File: src/rtl/globals.sv
// Shared types and constants for the multiply/divide unit and its users.
package globals;

  typedef enum logic [1:0] {
    MULT  = 2'd0,
    MULTU = 2'd1,
    DIV   = 2'd2,
    DIVU  = 2'd3
  } muldiv_op_t;

  typedef enum logic [1:0] {
    IDLE = 2'd0,
    CALC = 2'd1,
    FIX  = 2'd2
  } muldiv_state_t;

  localparam int MULDIV_ITERS = 32;

endpackage

File: src/rtl/muldiv_unit.sv
// Iterative radix-2 multiply/divide unit owning the HI/LO registers.
// Handshake: start is accepted only when busy=0; done pulses for one cycle as HI/LO take the result.
module muldiv_unit
  import globals::*;
#(
  parameter int WIDTH = 32,
  parameter int ITERS = WIDTH
) (
  input  logic          clock,
  input  logic          reset,
  input  logic          start,
  input  muldiv_op_t    op,
  input  logic [WIDTH-1:0] a,
  input  logic [WIDTH-1:0] b,
  input  logic          hi_we,
  input  logic          lo_we,
  input  logic [WIDTH-1:0] wd,
  output logic          busy,
  output logic          done,
  output logic [WIDTH-1:0] hi,
  output logic [WIDTH-1:0] lo,
  output muldiv_state_t state_dbg
);

  localparam int CW = $clog2(ITERS + 1);

  function automatic logic [WIDTH-1:0] abs_w(input logic [WIDTH-1:0] x, input logic sgn);
    return (sgn && x[WIDTH-1]) ? -x : x;
  endfunction

  function automatic logic [2*WIDTH-1:0] neg_if(input logic [2*WIDTH-1:0] x, input logic n);
    return n ? -x : x;
  endfunction

  muldiv_state_t state, state_next;

  logic [CW-1:0]      counter;
  logic [2*WIDTH-1:0] acc;
  logic [WIDTH-1:0]   mag_a, mag_b, a_orig;
  logic               is_div_q, neg_res, neg_rem, b_zero;

  logic               req_signed, req_div;
  logic [WIDTH:0]     mul_sum;
  logic [2*WIDTH-1:0] mul_next;
  logic [2*WIDTH:0]   div_shift;
  logic [WIDTH:0]     div_trial;
  logic [2*WIDTH-1:0] div_next;
  logic [2*WIDTH-1:0] prod_fix;
  logic [WIDTH-1:0]   fix_hi, fix_lo;

  assign busy       = (state != IDLE);
  assign state_dbg  = state;
  assign req_signed = (op == MULT) || (op == DIV);
  assign req_div    = (op == DIV) || (op == DIVU);

  always_ff @(posedge clock) begin
    if (reset) state <= IDLE;
    else       state <= state_next;
  end

  // CALC runs ITERS iterations plus one settle cycle so results land ITERS+2 edges after start.
  always_comb begin
    state_next = state;
    case (state)
      IDLE:    if (start) state_next = CALC;
      CALC:    if (counter == CW'(ITERS)) state_next = FIX;
      FIX:     state_next = IDLE;
      default: state_next = IDLE;
    endcase
  end

  always_comb begin
    mul_sum   = {1'b0, acc[2*WIDTH-1:WIDTH]} + (acc[0] ? {1'b0, mag_a} : '0);
    mul_next  = {mul_sum, acc[WIDTH-1:1]};
    div_shift = {acc, 1'b0};
    div_trial = div_shift[2*WIDTH:WIDTH] - {1'b0, mag_b};
    div_next  = div_trial[WIDTH] ? div_shift[2*WIDTH-1:0]
                                 : {div_trial[WIDTH-1:0], div_shift[WIDTH-1:1], 1'b1};
    prod_fix  = neg_if(acc, neg_res);
    fix_hi    = prod_fix[2*WIDTH-1:WIDTH];
    fix_lo    = prod_fix[WIDTH-1:0];
    if (is_div_q) begin
      if (b_zero) begin
        fix_hi = a_orig;
        fix_lo = '1;
      end else begin
        fix_lo = neg_res ? -acc[WIDTH-1:0] : acc[WIDTH-1:0];
        fix_hi = neg_rem ? -acc[2*WIDTH-1:WIDTH] : acc[2*WIDTH-1:WIDTH];
      end
    end
  end

  always_ff @(posedge clock) begin
    if (reset) begin
      hi       <= '0;
      lo       <= '0;
      done     <= 1'b0;
      counter  <= '0;
      acc      <= '0;
      mag_a    <= '0;
      mag_b    <= '0;
      a_orig   <= '0;
      is_div_q <= 1'b0;
      neg_res  <= 1'b0;
      neg_rem  <= 1'b0;
      b_zero   <= 1'b0;
    end else begin
      done <= 1'b0;
      case (state)
        IDLE: begin
          if (hi_we) hi <= wd;
          if (lo_we) lo <= wd;
          if (start) begin
            mag_a    <= abs_w(a, req_signed);
            mag_b    <= abs_w(b, req_signed);
            a_orig   <= a;
            is_div_q <= req_div;
            neg_res  <= req_signed && (a[WIDTH-1] ^ b[WIDTH-1]);
            neg_rem  <= (op == DIV) && a[WIDTH-1];
            b_zero   <= (b == '0);
            counter  <= '0;
            acc      <= {{WIDTH{1'b0}}, req_div ? abs_w(a, req_signed) : abs_w(b, req_signed)};
          end
        end
        CALC: begin
          if (counter != CW'(ITERS)) begin
            acc     <= is_div_q ? div_next : mul_next;
            counter <= counter + 1'b1;
          end
        end
        FIX: begin
          hi   <= fix_hi;
          lo   <= fix_lo;
          done <= 1'b1;
        end
        default: ;
      endcase
    end
  end

endmodule

File: config.mk
export PLATFORM = ihp-sg13g2
export DESIGN_NAME = muldiv_unit
export DESIGN_NICKNAME = d
export VERILOG_FILES = /design/src/rtl/globals.sv /design/src/rtl/muldiv_unit.sv
export SDC_FILE = /design/constraint.sdc
export NUM_CORES = 1
export LEC_CHECK = 0
export ABC_AREA = 1
export BUFFER_PORTS_ARGS = -buffer_cell sg13g2_buf_2
export CAP_MARGIN = 0
export CORE_ASPECT_RATIO = 1.2
export CORE_MARGIN = 22
export CORE_UTILIZATION = 40
export CTS_BUF_LIST = sg13g2_buf_8 sg13g2_buf_16
export DETAILED_ROUTE_END_ITERATION = 8
export GPL_TIMING_DRIVEN = 1
export SKIP_CTS_REPAIR_TIMING = 1
export SLEW_MARGIN = 20
export SYNTH_ARGS = -nofsm -noshare
export SYNTH_HDL_FRONTEND = slang
export SYNTH_SLANG_ARGS = --single-unit
File: constraint.sdc
create_clock -name clock -period 6.2 [get_ports clock]
set_input_delay 0.31 -clock clock [delete_from_list [all_inputs] [get_ports clock]]
set_output_delay 0.31 -clock clock [all_outputs]
set_load 0.01 [all_outputs]
File: ihp-sg13g2_excerpts/config.mk
# From ihp-sg13g2/config.mk (excerpt)
# The design's config.mk overrides what is set with ?=.
export DONT_USE_CELLS += \
sg13g2_lgcp_1 \
sg13g2_sighold \
sg13g2_slgcp_1 \
sg13g2_dfrbp_2
export CORE_MARGIN ?= 17.5
export PLACE_DENSITY ?= 0.65
export MIN_ROUTING_LAYER    ?= Metal2
export MAX_ROUTING_LAYER    ?= Metal5
File: ihp-sg13g2_excerpts/tech.lef
# From ihp-sg13g2/lef/sg13g2_tech.lef (excerpt)
LAYER Metal2
  TYPE ROUTING ;
  DIRECTION VERTICAL ;
  PITCH 0.48 ;
  WIDTH 0.20 ;
END Metal2
LAYER Metal3
  TYPE ROUTING ;
  DIRECTION HORIZONTAL ;
  PITCH 0.42 ;
  WIDTH 0.20 ;
END Metal3
LAYER Metal4
  TYPE ROUTING ;
  DIRECTION VERTICAL ;
  PITCH 0.48 ;
  WIDTH 0.20 ;
END Metal4
LAYER Metal5
  TYPE ROUTING ;
  DIRECTION HORIZONTAL ;
  PITCH 0.42 ;
  WIDTH 0.20 ;
END Metal5
# From ihp-sg13g2/lef/sg13g2_stdcell.lef (excerpt)
SITE CoreSite
  CLASS CORE ;
  SIZE 0.48 BY 3.78 ;
END CoreSite
File: ihp-sg13g2_excerpts/setRC.tcl
# From ihp-sg13g2/setRC.tcl (excerpt)
# kohm/um and pF/um, for estimates until the routed wires are extracted.
set_layer_rc -layer Metal2 -resistance 2.53519E-03 -capacitance 1.69121E-04
set_layer_rc -layer Metal3 -resistance 1.54329E-03 -capacitance 1.82832E-04
set_layer_rc -layer Metal4 -resistance 6.31424E-04 -capacitance 1.66454E-04
set_layer_rc -layer Metal5 -resistance 6.84051E-04 -capacitance 8.57431E-05
set_wire_rc -signal -resistance 2.07259E-03 -capacitance 1.73072E-04
set_wire_rc -clock -resistance 2.48603E-03 -capacitance 1.44812E-04
File: ihp-sg13g2_excerpts/cells.lib
/* An excerpt, not the whole library; the values are those that the flow read. It holds, for a
   selection of cell families, the type with the most total area after synthesis of run 1. Some
   cells of the worst setup path after layout of run 1 are included. Delay tables are given for some
   arcs of that path, cut to the rows and columns near its slews and loads. Everything else is left
   out. */
/* ihp-sg13g2/lib/sg13g2_stdcell_typ_1p20V_25C.lib */
library (sg13g2_stdcell_typ_1p20V_25C) {
  delay_model : table_lookup;
  capacitive_load_unit (1,pf);
  leakage_power_unit : "1pW";
  time_unit : "1ns";
  voltage_unit : "1V";
  nom_temperature : 25;
  nom_voltage : 1.2;
  operating_conditions (sg13g2_stdcell_typ_1p20V_25C) {
    process : 1;
    temperature : 25;
    voltage : 1.2;
  }
  lu_table_template (TIMING_DELAY_7x7ds1) {
    variable_1 : input_net_transition;
    variable_2 : total_output_net_capacitance;
  }
  cell (sg13g2_a21oi_1) {
    area : 9.072;
    cell_leakage_power : 114.477;
    pin (Y) {
      direction : "output";
      function : "!((A1*A2)+B1)";
      max_capacitance : 0.3;
      timing () {
        related_pin : "A1";
        timing_sense : negative_unate;
        timing_type : combinational;
        cell_fall (TIMING_DELAY_7x7ds1) {
          index_1 ("0.0966, 0.174");
          index_2 ("0.001, 0.0234");
          values ( \
            "0.0686326, 0.176287", \
            "0.0868663, 0.213236" \
          );
        }
      }
    }
    pin (A1) {
      direction : "input";
      capacitance : 0.00301392;
    }
    pin (A2) {
      direction : "input";
      capacitance : 0.00304949;
    }
    pin (B1) {
      direction : "input";
      capacitance : 0.00287829;
    }
  }
  cell (sg13g2_buf_1) {
    area : 7.2576;
    pin (X) {
      direction : "output";
      function : "A";
      max_capacitance : 0.3;
      timing () {
        related_pin : "A";
        timing_sense : positive_unate;
        timing_type : combinational;
        cell_rise (TIMING_DELAY_7x7ds1) {
          index_1 ("0.0966, 0.174");
          index_2 ("0.039, 0.0648");
          values ( \
            "0.192875, 0.26469", \
            "0.214343, 0.286279" \
          );
        }
      }
    }
    pin (A) {
      direction : "input";
      capacitance : 0.00226339;
    }
  }
  cell (sg13g2_dfrbpq_1) {
    area : 48.9888;
    cell_leakage_power : 510.516;
    pin (Q) {
      direction : "output";
      function : "IQ";
      max_capacitance : 0.3;
      timing () {
        related_pin : "CLK";
        timing_sense : non_unate;
        timing_type : rising_edge;
        cell_fall (TIMING_DELAY_7x7ds1) {
          index_1 ("0.0186, 0.0966, 0.174");
          index_2 ("0.039, 0.0648, 0.108");
          values ( \
            "0.243731, 0.300859, 0.396453", \
            "0.281603, 0.338701, 0.434144", \
            "0.306819, 0.363899, 0.459339" \
          );
        }
      }
    }
    pin (CLK) {
      direction : "input";
      capacitance : 0.00276968;
    }
    pin (D) {
      direction : "input";
      capacitance : 0.00141962;
    }
    pin (RESET_B) {
      direction : "input";
      capacitance : 0.00508666;
    }
    ff (IQ,IQN) {
      clear : "RESET_B'";
      clocked_on : "CLK";
      next_state : "D";
    }
  }
  cell (sg13g2_inv_2) {
    area : 7.2576;
    pin (Y) {
      direction : "output";
      function : "!(A)";
      max_capacitance : 0.6;
      timing () {
        related_pin : "A";
        timing_sense : negative_unate;
        timing_type : combinational;
        cell_fall (TIMING_DELAY_7x7ds1) {
          index_1 ("0.0186, 0.0966");
          index_2 ("0.001, 0.0468");
          values ( \
            "0.0173028, 0.0716669", \
            "0.0342181, 0.117249" \
          );
        }
      }
    }
    pin (A) {
      direction : "input";
      capacitance : 0.00567488;
    }
  }
  cell (sg13g2_nand2_1) {
    area : 7.2576;
    cell_leakage_power : 81.2456;
    pin (Y) {
      direction : "output";
      function : "!(A*B)";
      max_capacitance : 0.3;
    }
    pin (A) {
      direction : "input";
      capacitance : 0.00288593;
    }
    pin (B) {
      direction : "input";
      capacitance : 0.00297812;
    }
  }
  cell (sg13g2_nand3_1) {
    area : 9.072;
    pin (Y) {
      direction : "output";
      function : "!(A*B*C)";
      max_capacitance : 0.3;
      timing () {
        related_pin : "A";
        timing_sense : negative_unate;
        timing_type : combinational;
        cell_rise (TIMING_DELAY_7x7ds1) {
          index_1 ("0.0186, 0.0966");
          index_2 ("0.001, 0.0234");
          values ( \
            "0.0256186, 0.0893872", \
            "0.0492942, 0.132368" \
          );
        }
      }
    }
    pin (A) {
      direction : "input";
      capacitance : 0.00287977;
    }
    pin (B) {
      direction : "input";
      capacitance : 0.00300949;
    }
    pin (C) {
      direction : "input";
      capacitance : 0.00297917;
    }
  }
  cell (sg13g2_nor2_1) {
    area : 7.2576;
    cell_leakage_power : 82.9235;
    pin (Y) {
      direction : "output";
      function : "!(A+B)";
      max_capacitance : 0.3;
    }
    pin (A) {
      direction : "input";
      capacitance : 0.00304068;
    }
    pin (B) {
      direction : "input";
      capacitance : 0.00291906;
    }
  }
  cell (sg13g2_nor2_2) {
    area : 10.8864;
    pin (Y) {
      direction : "output";
      function : "!(A+B)";
      max_capacitance : 0.3;
      timing () {
        related_pin : "B";
        timing_sense : negative_unate;
        timing_type : combinational;
        cell_rise (TIMING_DELAY_7x7ds1) {
          index_1 ("0.0186, 0.0966, 0.174, 0.3294");
          index_2 ("0.001, 0.0234, 0.039, 0.0648");
          values ( \
            "0.0310609, 0.0993172, 0.144975, 0.219761", \
            "0.0515849, 0.133242, 0.179925, 0.255235", \
            "0.062146, 0.161613, 0.212425, 0.289809", \
            "0.0767924, 0.204997, 0.266687, 0.354271" \
          );
        }
      }
    }
    pin (A) {
      direction : "input";
      capacitance : 0.00580332;
    }
    pin (B) {
      direction : "input";
      capacitance : 0.00560432;
    }
  }
  cell (sg13g2_o21ai_1) {
    area : 9.072;
    cell_leakage_power : 126.64;
    pin (Y) {
      direction : "output";
      function : "!((A1+A2)*B1)";
      max_capacitance : 0.3;
      timing () {
        related_pin : "A2";
        timing_sense : negative_unate;
        timing_type : combinational;
        cell_rise (TIMING_DELAY_7x7ds1) {
          index_1 ("0.0186, 0.0966, 0.174");
          index_2 ("0.001, 0.0234");
          values ( \
            "0.0584838, 0.216364", \
            "0.0878974, 0.251992", \
            "0.108542, 0.286795" \
          );
        }
      }
    }
    pin (A1) {
      direction : "input";
      capacitance : 0.00337155;
    }
    pin (A2) {
      direction : "input";
      capacitance : 0.0033406;
    }
    pin (B1) {
      direction : "input";
      capacitance : 0.00320963;
    }
  }
}
* Cells and area after synthesis of run 1, for the excerpt's cell types
** Cells by type
- dfrbpq_1 :: number 236, area 11561.4 um^2
- o21ai_1 :: number 394, area 3574.4 um^2
- a21oi_1 :: number 356, area 3229.6 um^2
- nand2_1 :: number 415, area 3011.9 um^2
- nand3_1 :: number 181, area 1642.0 um^2
- nor2_1 :: number 201, area 1458.8 um^2
- buf_1 :: number 160, area 1161.2 um^2
- nor2_2 :: number 28, area 304.8 um^2
- inv_2 :: number 24, area 174.2 um^2
- types not in the excerpt (26) :: number 681, area 6725.6 um^2
- total :: number 2676, area 32843.9 um^2

* Worst setup path after layout of run 1, arc by arc
With extracted wires. A load is pins plus wire; the timer also models wire resistance, so a delay can differ from the table's value at that load.
** Launch
- Kind :: register to register
- Clock arrival at the launching flip-flop :: 0.2632 ns
** Arcs
- dfrbpq_1 :: pins CLK to Q, transitions rise to fall, wire delay to the input 0.0000 ns, input transition 0.0239 ns, load 0.0652 pF, arc delay 0.3035 ns, output arrival 0.5667 ns
- inv_8 :: pins A to Y, transitions fall to rise, wire delay to the input 0.0008 ns, input transition 0.2034 ns, load 0.0320 pF, arc delay 0.0599 ns, output arrival 0.6274 ns
- nand3_1 :: pins A to Y, transitions rise to fall, wire delay to the input 0.0007 ns, input transition 0.0502 ns, load 0.0128 pF, arc delay 0.1284 ns, output arrival 0.7565 ns
- nand2b_2 :: pins A_N to Y, transitions fall to fall, wire delay to the input 0.0001 ns, input transition 0.1273 ns, load 0.0095 pF, arc delay 0.1522 ns, output arrival 0.9088 ns
- nor2_2 :: pins B to Y, transitions fall to rise, wire delay to the input 0.0001 ns, input transition 0.0533 ns, load 0.0134 pF, arc delay 0.0812 ns, output arrival 0.9900 ns
- nand2_2 :: pins A to Y, transitions rise to fall, wire delay to the input 0.0001 ns, input transition 0.0754 ns, load 0.0112 pF, arc delay 0.0686 ns, output arrival 1.0587 ns
- nor2_2 :: pins B to Y, transitions fall to rise, wire delay to the input 0.0001 ns, input transition 0.0526 ns, load 0.0106 pF, arc delay 0.0717 ns, output arrival 1.1304 ns
- nand3_1 :: pins A to Y, transitions rise to fall, wire delay to the input 0.0000 ns, input transition 0.0641 ns, load 0.0124 pF, arc delay 0.1318 ns, output arrival 1.2622 ns
- nor2_2 :: pins B to Y, transitions fall to rise, wire delay to the input 0.0001 ns, input transition 0.1266 ns, load 0.0118 pF, arc delay 0.0983 ns, output arrival 1.3606 ns
- inv_2 :: pins A to Y, transitions rise to fall, wire delay to the input 0.0001 ns, input transition 0.0805 ns, load 0.0118 pF, arc delay 0.0488 ns, output arrival 1.4095 ns
- nor2_2 :: pins B to Y, transitions fall to rise, wire delay to the input 0.0001 ns, input transition 0.0335 ns, load 0.0132 pF, arc delay 0.0736 ns, output arrival 1.4832 ns
- inv_2 :: pins A to Y, transitions rise to fall, wire delay to the input 0.0002 ns, input transition 0.0729 ns, load 0.0105 pF, arc delay 0.0444 ns, output arrival 1.5278 ns
- (+16 left out)
- inv_4 :: pins A to Y, transitions fall to rise, wire delay to the input 0.0002 ns, input transition 0.0693 ns, load 0.0116 pF, arc delay 0.0359 ns, output arrival 2.9772 ns
- nand3_1 :: pins A to Y, transitions rise to fall, wire delay to the input 0.0000 ns, input transition 0.0279 ns, load 0.0217 pF, arc delay 0.1740 ns, output arrival 3.1513 ns
- nor2_2 :: pins B to Y, transitions fall to rise, wire delay to the input 0.0004 ns, input transition 0.2031 ns, load 0.0113 pF, arc delay 0.1132 ns, output arrival 3.2650 ns
- inv_2 :: pins A to Y, transitions rise to fall, wire delay to the input 0.0001 ns, input transition 0.0916 ns, load 0.0107 pF, arc delay 0.0502 ns, output arrival 3.3153 ns
- nor2_2 :: pins B to Y, transitions fall to rise, wire delay to the input 0.0001 ns, input transition 0.0337 ns, load 0.0384 pF, arc delay 0.1495 ns, output arrival 3.4649 ns
- buf_1 :: pins A to X, transitions rise to rise, wire delay to the input 0.0004 ns, input transition 0.1715 ns, load 0.0580 pF, arc delay 0.2648 ns, output arrival 3.7301 ns
- nand2_1 :: pins A to Y, transitions rise to fall, wire delay to the input 0.0027 ns, input transition 0.2406 ns, load 0.0076 pF, arc delay 0.1181 ns, output arrival 3.8510 ns
- nand3_1 :: pins A to Y, transitions fall to rise, wire delay to the input 0.0001 ns, input transition 0.0886 ns, load 0.0038 pF, arc delay 0.0570 ns, output arrival 3.9080 ns
- nand2_1 :: pins A to Y, transitions rise to fall, wire delay to the input 0.0000 ns, input transition 0.0640 ns, load 0.0040 pF, arc delay 0.0573 ns, output arrival 3.9654 ns
- o21ai_1 :: pins A2 to Y, transitions fall to rise, wire delay to the input 0.0000 ns, input transition 0.0552 ns, load 0.0115 pF, arc delay 0.1473 ns, output arrival 4.1127 ns
- a21oi_1 :: pins A1 to Y, transitions rise to fall, wire delay to the input 0.0002 ns, input transition 0.1455 ns, load 0.0127 pF, arc delay 0.1424 ns, output arrival 4.2553 ns
- a21oi_1 :: pins A1 to Y, transitions fall to rise, wire delay to the input 0.0002 ns, input transition 0.1075 ns, load 0.0034 pF, arc delay 0.0896 ns, output arrival 4.3452 ns
** End of the path
- Arrival time :: 4.3452 ns
- Required time :: 6.3398 ns
- Setup slack :: 1.9945 ns

==> results of run 1 <==
==> synth_stat cells, types with 41 or more instances <==
cell      instances
o21ai_1         394
dfrbpq_1        236
nor3_1           52
nand2b_1         41
nor2_1          201
nor2b_1          63
buf_1           160
inv_1           231
nand3_1         181
xnor2_1          57
a21oi_1         356
nand2_1         415
==> flip-flops by register name (all words and copies together), names as in the netlist, 2 cells and up <==
register   cells
counter        6
hi            32
acc           64
mag_b         32
lo            32
mag_a         32
a_orig        31
state_dbg      2
==> final timing paths <==
| check | start | end | slack (ns) | cells after the start |
|---|---|---|---|---|
| max | acc[0] | hi[13] | 1.99 | 39 |
| min | a[18] | a_orig[18] | 0.23 | 3 |
| min reg2reg | a_orig[26] | a_orig[26] | 0.29 | 2 |
| max reg2reg | acc[0] | hi[13] | 1.99 | 39 |
==> placed cells by master (no fill, tap or decap), types with 2 or more instances in the layout <==
cell type  instances
nand2_1          415
o21ai_1          394
a21oi_1          356
dfrbpq_1         236
tiehi            236
inv_1            231
buf_1            221
nor2_1           201
nand3_1          181
buf_2            170
nor2b_1           63
xnor2_1           57
nor3_1            52
nand2b_1          41
buf_16            41
a21oi_2           37
a221oi_1          30
nor2_2            28
xor2_1            27
nand3b_1          25
inv_2             24
nand2_2           17
a21o_1            12
nand4_1           11
a22oi_1           10
nor3_2             6
inv_4              5
and3_1             4
inv_8              3
or2_2              2
==> power by group <==
| part | internal (mW) | switching (mW) | total, mW |
|---|---|---|---|
| clock | 0.964 | 0.498 | 1.46 |
| sequential | 2.20 | 0.0564 | 2.25 |
| combinational | 0.230 | 0.490 | 0.721 |
| total | 3.39 | 1.05 | 4.44 |
==> kinds of logic (layout without fill, tap and decap cells) <==
logic type                after synthesis  after routing
AOI/OAI and AO/OA                     839            839
buffers and inverters                 468            695
xor gates and xnor gates               84             84
and+or+nand+nor                      1048           1048
other                                   1            236
DFF                                   236            236
==> cell type report <==
class / instances / area share (%)
clock buffers: 41 / 4.929
clock inverters: 1 / 0.02885
inverters: 262 / 4.054
multi-input cells: 1971 / 47.47
flip-flops and latches: 236 / 30.64
tie cells: 236 / 4.540
repair buffers: 391 / 8.339
==> per-layer routing <==
layer   vias to the layer above  share of wire [%]
Metal1                     9752                  -
Metal2                     8475                 44
Metal3                      625                 51
Metal4                        8                4.4
Metal5                        -               0.14
==> metrics by stage <==
| stage | utilization (%) | hold slack (ns) |
|---|---|---|
| floorplan | - | 0.2679 |
| global placement | 44.30 | 0.2804 |
| detailed placement | 44.30 | 0.2898 |
| CTS | 46.62 | 0.1788 |
| global route | 46.62 | 0.1883 |
| finish | 46.62 | 0.2337 |
==> worst min-delay path: cells and delay by family <==
family,cells,cell delay [ns]
AO/OA/AOI/OAI,1,0.04
buffers and inverters,1,0.07
AND/OR/NAND/NOR,1,0.04
==> impl_results.md, run 1 <==
* Fraction of layout cells with a size suffix above 1 at a little over a tenth
* Root buffer cell: buf_16
* Most used cell, CP: nor2_2
* Mux share of post-synthesis cell area at 0%
* Final hold violations at 0
* Metal4 WL at ~3.8 mm
* PwrDens at 117.7 nW/um2
* Grt Metal2 use at between 20% and 30%
* Final slew viol count at 0
* Routed WL at 86.45 mm
* Initial antenna violation count at 0
* Die height at around 360 um
* Nets at about 3200
* Yosys warning count at 1
* Die width at 305.6 um
* Peak supply drop at 7229 uV
* DIE AREA at ~110000 um2
* Max stage delay on crit path at about 0.30 ns
* Core ar. at about 80000 um2
* PnR worst setup slack at ~2 ns
* Overall power at between 4 and 5 mW
* Setup WS pre-CTS at roughly 2.0 ns
* FF+latch count, synth at approximately 240
* Pin count of the biggest net entering global routing at 9
* Initial core utilization at about two fifths
* Hold WC Path Type: in -> reg
* Metal4 Use GR at less than 1%
* Initial DRT Pass Iterations at 5
* Cells after synthesis at around 2700
* Post-route cell area at approximately 38000 um2
* Clock H-tree levels at 3
* Mean area per synthesized cell at roughly 12 um2
* Seq. cell area at 11560 um2
* Area of the multi-input gates at approximately 18000 um2
* Final min period at approximately 4.2 ns
* CTS tree: built
* Crit path buf inv count at 7
* Post-DP Area at 35860 um2
* CP delay by family, top: simple AND/OR/NAND/NOR gates
* Num CTS Buffers at 39
* GRT Overall Usage at 10.23%
* Setup TNS at 0 ns
* Outcome: finished clean
* Worst setup SP type: flip-flop
* Leak at approximately 2800 nW
* WP data arrival at 4.35 ns
* Worst Max-Slew Pin Slew at about 0.42 ns
* WP data required at between 6 and 7 ns
* Placed insts at just over 3000
* First-pass GRT wire length at 129.9 mm
* Post-synthesis xor/xnor area fraction at ~3.7%
* Total global routing overflow at 0
* Normalized max-slew margin at a little over four fifths
* Port Buf Inserts at 170
* Ant diodes at 0
* Crit-path max FO at 8
* Number of global-route vias before repair at 18527
* Final ANT Viol Nets at 0
* Most Crowded Layer GR: Metal2
* Metal2 WL at ~38 mm
* Mapped Area at 32840 um2
* CP max-delay cell: dfrbpq_1
* Ports at 171
* Grt Metal3 use at a little under a fifth
* DR WL Metal3 at ~44 mm
* Fmax at around 240 MHz
* Register area share after synthesis at between 30% and 40%
* Endpoint class of the critical path: flip-flop
* Compound-Gate Fraction of Synth Area at between 20% and 30%
* Worst Skew at 0.009184 ns
* Vias at ~19000
* Ys flop type: dfrbpq_1
* Yosys top cell area share at approximately a third
* Avg Vias per Cell at 6.010
* Largest cells by area after synthesis: dfrbpq_1 35%, o21ai_1 11%, a21oi_1 9.8%, nand2_1 9.2%, nand3_1 5.0%
* Well Taps at 0
* Site Rows at around 80
* Max-Cap Viols at 0
* Number of clock sinks at between 200 and 250
* RSZ-0062 raised after global routing: no
* Tcrit/Tclk final at between 60% and 70%
* Clk Latency, worst-skew pair at ~0.27 ns
* Max clock buf depth at 3
* DR iter-0 viols at between 1000 and 1500
* Largest family of logic cells by synthesized area: simple AND/OR/NAND/NOR gates
* Distinct cell type count after synthesis at 35
* RePlAce Congestion at approximately 0.56
* Setup violations, final at 0
* Fin cells at 3138
* Post-synth top area cell: dfrbpq_1
* DR WL/cell at around 28 um
* Post-synthesis simple-gate area fraction at approximately a quarter
* DR DRC count at 0
* Worst Setup Path Type: reg -> reg
* Clock-pin slew of the registers on the worst-case setup and hold paths at 0.03 ns
* Area delta synth->final at 14.87%
* # fillers at 5158
* Max-fanout violation count at 0
* Post-DP HPWL at between 70 and 80 mm
(Power assumes the default switching activity.)
==> run 2, diff against run 1 <==
clock period = 3.7 ns   (was 6.2 ns; I/O delays follow)
==> run 2 against run 1 <==
First-iteration DRC count increased by 20%. Maximum frequency increased by 11%. Worst hold slack got worse by 0.12 ns. Power increased by 73%. Utilization increased by 2.9 points. The flow now finishes with violations (setup timing). Clock power increased by 68%. Die area unchanged. Via count increased by 6.8%. Largest power group unchanged. Final area increased by 6.2%.
==> impl_results.md, run 2 (synthesis gave the netlist of run 1 again) <==
* Outcome: complete, but fails checks (was finished clean)
* Failing checks: setup timing
* Max clock buf depth at 3 (unchanged)
* Endpoint class of the critical path: flip-flop (unchanged)
* Normalized max-slew margin at 83.12% (was 83.27%)
* Initial DRT Pass Iterations at 5 (unchanged)
* Initial core utilization at 40.58% (unchanged)
* Clock share of power at 32.0% (was 33.0%)
* Core ar. at 80940 um2 (unchanged)
* Switching Power at 1.854 mW (was 1.045 mW)
* Sw Ratio at 24.14% (was 23.53%)
* Max-Cap Viols at 0 (unchanged)
* Final min period at 3.784 ns (was 4.205 ns)
* Clock H-tree levels at 3 (unchanged)
* Initial antenna violation count at 0 (unchanged)
* Avg Vias per Cell at 5.982 (was 6.010)
* Post-DP HPWL at 73.59 mm (was 72.46 mm)
* Cell-internal power at 5.821 mW (was 3.392 mW)
* Leak at 2731 nW (was 2839 nW)
* Die height at 357.9 um (unchanged)
* Setup TNS at -0.8847 ns (was 0 ns)
* Worst Skew at 0.009795 ns (was 0.009184 ns)
* Final slew viol count at 0 (unchanged)
* DIE AREA at 109400 um2 (unchanged)
* Number of global-route vias before repair at 19048 (was 18527)
* Total global routing overflow at 0 (unchanged)
* Routed WL at 91.29 mm (was 86.45 mm)
* Well Taps at 0 (unchanged)
* Hold WC Path Type: in -> reg (unchanged)
* Tcrit/Tclk final at 102.3% (was 67.83%)
* Max FFs per register at 64 (unchanged)
* Fmax at 264.3 MHz (was 237.8 MHz)
* Final Core Density at 49.51% (was 46.62%)
* First-pass GRT wire length at 131.7 mm (was 129.9 mm)
* Max-fanout violation count at 0 (unchanged)
* PwrDens at 191.6 nW/um2 (was 117.7 nW/um2)
* Setup WS pre-CTS at -0.1446 ns (was 2.006 ns)
* DR WL/cell at 27.12 um (was 27.55 um)
* DR DRC count at 0 (unchanged)
* Max stage delay on crit path at 0.21 ns (was 0.30 ns)
* Most frequent cells in the layout: 422 x buf_1, 394 x o21ai_1, 359 x nand2_1, 328 x a21oi_1, 236 x tiehi (was 415 x nand2_1, 394 x o21ai_1, 356 x a21oi_1, 236 x dfrbpq_1, 236 x tiehi)
* Number of clock sinks at 236 (unchanged)
* Crit-path max FO at 8 (unchanged)
* Nets at 3468 (was 3240)
* Pin count of the biggest net entering global routing at 9 (unchanged)
* Grt Metal2 use at 22.77% (was 22.33%)
* Sequential share of power at 49.3% (was 50.8%)
* CTS tree: built (unchanged)
* Site Rows at 82 (unchanged)
* Fin cells at 3366 (was 3138)
* Ports at 171 (unchanged)
* Die width at 305.6 um (unchanged)
* WP data required at 3.84 ns (was 6.34 ns)
* CP delay by family, top: simple AND/OR/NAND/NOR gates (unchanged)
* Root buffer cell: buf_16 (unchanged)
* CP max-delay cell: dfrbpq_2 (was dfrbpq_1)
* Clock-pin slew of the registers on the worst-case setup and hold paths at 0.02 ns (was 0.03 ns)
* Area delta synth->final at 22.00% (was 14.87%)
* RePlAce Congestion at 0.5723 (was 0.5628)
* Worst Max-Slew Pin Slew at 0.4233 ns (was 0.4195 ns)
* RSZ-0062 raised after global routing: yes (was no)
* WP data arrival at 3.92 ns (was 4.35 ns)
* GRT Overall Usage at 10.37% (was 10.23%)
* Vias at 20134 (was 18860)
* Worst setup SP type: flip-flop (unchanged)
* Ant diodes at 0 (unchanged)
* Most Crowded Layer GR: Metal2 (unchanged)
* Port Buf Inserts at 170 (unchanged)
* Num CTS Buffers at 39 (unchanged)
* Placed insts at 3180 (was 3096)
* Final hold violations at 0 (unchanged)
* Worst Setup Path Type: reg -> reg (unchanged)
* Peak supply drop at 7658 uV (was 7229 uV)
* Crit path buf inv count at 8 (was 7)
* Biggest register: acc (unchanged)
* DR iter-0 viols at 1290 (was 1078)
* Setup violations, final at 25 (was 0)
* Commonest non-fill, non-tap cell in the layout: buf_1 (was nand2_1)
* Clk Latency, worst-skew pair at 0.27 ns (about the same)
* Metal4 Use GR at 0.2084% (was 0.2359%)
* Final ANT Viol Nets at 0 (unchanged)
* Comb power frac at 18.7% (was 16.2%)
* Most used cell, CP: nor2_2 (unchanged)
* Fraction of layout cells with a size suffix above 1 at 14.05% (was 10.64%)
* Grt Metal3 use at 18.82% (was 18.63%)
* PnR worst setup slack at -0.08426 ns (was 1.995 ns)
[run 2: changes by cell type in the layout (fill, tap and decap cells not counted), moves of 7 or more]
cell	before	now
a21oi_1	356	328
a21oi_2	37	65
buf_1	221	422
buf_2	170	184
buf_8	0	10
dfrbpq_1	236	229
dfrbpq_2	0	7
nand2_1	415	359
nand2_2	17	73
nor2_1	201	192
nor2_2	28	37
nor3_1	52	44
nor3_2	6	14
[run 2: cell type report]
type                    count  area (um2)
fillers                  5014       40870
tie cells                 236        1713
clock buffers              41        1860
flip-flops and latches    236       11570
clock inverters             1       10.89
inverters                 262        1542
repair buffers            619        5011
multi-input cells        1971       18360
[run 2: metal layers]
layer,wire (um),share of wire [%],up-vias
Metal1,-,-,10237
Metal2,41140,45,9090
Metal3,45570,50,793
Metal5,52,0.057,-
Metal4,4530,5.0,14
[run 2: worst paths after layout]
check,end,start,slack [ns],cells past startpoint
max,hi[6],acc[0],-0.08,41
min,a_orig[12],a[12],0.11,3
max reg2reg,hi[6],acc[0],-0.08,41
min reg2reg,a_orig[26],a_orig[26],0.29,2
[run 2: power groups by stage]
stage	clock (mW)	sequential [mW]	combinational (mW)
global route	2.57	3.80	1.58
detailed placement	0	3.81	1.23
finish	2.46	3.78	1.44
CTS	2.47	3.78	1.24
global placement	0	3.80	1.21
floorplan	0	3.77	0.828
[run 2: tightest hold or removal path, stage by stage]
cell and delay [ns]:
buf_2 0.07, nand2_1 0.04, o21ai_1 0.04
[run 2: per-stage QoR]
step	hold WS [ns]	cell area [um2]	power [mW]
after CTS	0.06342	38410	7.490
after global routing	0.06918	40070	7.947
after global placement	0.2846	36540	5.015
final	0.1113	40070	7.677
after detailed placement	0.2894	36540	5.041
after floorplan	0.2679	34550	4.598
==> run 3, diff against run 2 <==
SKIP_CTS_REPAIR_TIMING = default   (was 1)
==> run 3 against run 2 <==
The run still ends with setup timing unresolved. Wire length is essentially flat. First-iteration DRC count up 1.4%. Utilization barely moved. Register-to-register slack barely moved. Global-route usage about the same. Clock-buffer cell count stayed put. Maximum frequency up 0.21%. Combinational power about the same. Non-clock buffer count unchanged. Critical path depth is the same. Flip-flop and latch count stayed put. Die area stayed put. Critical path type unchanged. Critical endpoint unchanged.
==> impl_results.md, run 3 (synthesis gave the netlist of run 1 again) <==
* Outcome: complete, but fails checks (unchanged)
* Failing checks: setup timing (unchanged)
* Number of global-route vias before repair at 19049 (was 19048)
* Root buffer cell: buf_16 (unchanged)
* Commonest non-fill, non-tap cell in the layout: buf_1 (unchanged)
* Avg Vias per Cell at 5.977 (was 5.982)
* Number of clock sinks at 236 (unchanged)
* RePlAce Congestion at 0.5723 (unchanged)
* PwrDens at 191.5 nW/um2 (was 191.6 nW/um2)
* Routed WL at 91.24 mm (was 91.29 mm)
* Post-DP HPWL at 73.59 mm (unchanged)
* Setup WS pre-CTS at -0.1446 ns (unchanged)
* Well Taps at 0 (unchanged)
* WP data required at 3.84 ns (about the same)
* Initial DRT Pass Iterations at 8 (was 5)
* GRT Overall Usage at 10.38% (was 10.37%)
* First-pass GRT wire length at 131.7 mm (about the same)
* DIE AREA at 109400 um2 (unchanged)
* Final ANT Viol Nets at 0 (unchanged)
* Normalized max-slew margin at 83.34% (was 83.12%)
* Ant diodes at 0 (unchanged)
* Hold slack final at 0.1121 ns (was 0.1113 ns)
* # fillers at 5004 (was 5014)
* Most used cell, CP: nor2_2 (unchanged)
* Fmax at 264.8 MHz (was 264.3 MHz)
* CP max-delay cell: dfrbpq_2 (unchanged)
* Pin count of the biggest net entering global routing at 9 (unchanged)
* Max-Cap Viols at 0 (unchanged)
* Initial antenna violation count at 0 (unchanged)
* DR DRC count at 0 (unchanged)
* Num CTS Buffers at 39 (unchanged)
* Final hold violations at 0 (unchanged)
* Site Rows at 82 (unchanged)
* Core ar. at 80940 um2 (unchanged)
* Post-DP Area at 36540 um2 (unchanged)
* Worst Setup Path Type: reg -> reg (unchanged)
* Setup violations, final at 23 (was 25)
* Max-fanout violation count at 0 (unchanged)
* Crit-path max FO at 8 (unchanged)
* Leak at 2731 nW (about the same)
* Worst setup SP type: flip-flop (unchanged)
* Clock-pin slew of the registers on the worst-case setup and hold paths at 0.03 ns (was 0.02 ns)
* Peak supply drop at 7631 uV (was 7658 uV)
* Final Core Density at 49.55% (was 49.51%)
* PnR worst setup slack at -0.07648 ns (was -0.08426 ns)
* Endpoint class of the critical path: flip-flop (unchanged)
* Ports at 171 (unchanged)
* Nets at 3468 (unchanged)
* Worst Skew at 0.009205 ns (was 0.009795 ns)
* Final min period at 3.776 ns (was 3.784 ns)
* Die height at 357.9 um (unchanged)
* Final slew viol count at 0 (unchanged)
* Clk Latency, worst-skew pair at 0.27 ns (about the same)
* DR iter-0 viols at 1308 (was 1290)
* DR WL/cell at 27.11 um (was 27.12 um)
* RSZ-0062 raised after global routing: yes (unchanged)
* Max stage delay on crit path at 0.21 ns (about the same)
* Port Buf Inserts at 170 (unchanged)
* Area delta synth->final at 22.11% (was 22.00%)
* Tcrit/Tclk final at 102.1% (was 102.3%)
* Worst Max-Slew Pin Slew at 0.4177 ns (was 0.4233 ns)
* Max FFs per register at 64 (unchanged)
* CTS tree: built (unchanged)
* Die width at 305.6 um (unchanged)
* Most frequent cells in the layout: 421 x buf_1, 394 x o21ai_1, 360 x nand2_1, 328 x a21oi_1, 236 x tiehi (was 422 x buf_1, 394 x o21ai_1, 359 x nand2_1, 328 x a21oi_1, 236 x tiehi)
* WP data arrival at 3.91 ns (was 3.92 ns)
* Post-route cell area at 40110 um2 (was 40070 um2)
* Hold WC Path Type: in -> reg (unchanged)
* Setup TNS at -0.7001 ns (was -0.8847 ns)
* Vias at 20118 (was 20134)
* Biggest register: acc (unchanged)
* Clock H-tree levels at 3 (unchanged)
* Total global routing overflow at 0 (unchanged)
* Initial core utilization at 40.58% (unchanged)
* Fraction of layout cells with a size suffix above 1 at 14.08% (was 14.05%)
* Max clock buf depth at 3 (unchanged)
-- run 3: layout make-up --
class	instances	area (um2)	area share, %
Sequential cell	236	11570	28.86
Tie cell	236	1713	4.271
Timing Repair Buffer	619	5048	12.59
Inverter	262	1542	3.845
Multi-Input combinational cell	1971	18360	45.78
Clock inverter	1	10.89	0.02714
Clock buffer	41	1860	4.637
-- run 3: routing by layer --
| layer | share of wire [%] | up-vias | routed length, um | GRT usage (%) |
|---|---|---|---|---|
| Metal1 | - | 10231 | - | - |
| Metal3 | 50 | 791 | 45510 | 18.82 |
| Metal5 | 0.071 | - | 65 | 0 |
| Metal2 | 45 | 9085 | 41010 | 22.80 |
| Metal4 | 5.1 | 11 | 4646 | 0.2084 |
-- run 3: timing repair --
item                       in CTS  in global routing
setup buffers                   1                144
hold endpoints to repair        0                  0
hold buffers                    0                  0
setup endpoints to repair       1                 76
pin swaps                       0                 55
gates resized for setup         0                142
-- run 3: worst max-delay path, delay by kind of cell (launching register included) --
kind,cells,cell delay [ns]
flip-flops,1,0.21
buffers and inverters,8,0.41
AND/OR/NAND/NOR,30,2.83
AO/OA/AOI/OAI,3,0.19
-- run 3: worst paths after layout --
kind	startpoint	end	slack [ns]	depth (start not counted)
worst min register to register	a_orig[26]	a_orig[26]	0.29	2
worst max register to register	acc[0]	hi[6]	-0.08	41
worst min-delay path	a[12]	a_orig[12]	0.11	3
worst max-delay path	acc[0]	hi[6]	-0.08	41
-- run 3: power by group --
group | internal (mW) | switching, mW | total (mW)
clock | 1.62 | 0.839 | 2.46
sequential | 3.69 | 0.0985 | 3.78
combinational | 0.522 | 0.918 | 1.44
total | 5.82 | 1.86 | 7.68
-- run 3: through the flow --
| step | cells | power (mW) |
|---|---|---|
| after CTS | 3223 | 7.496 |
| final | 3366 | 7.682 |
| after floorplan | 2911 | 4.598 |
| after global routing | 3366 | 7.950 |
| after detailed placement | 3180 | 5.041 |
| after global placement | 3180 | 5.015 |
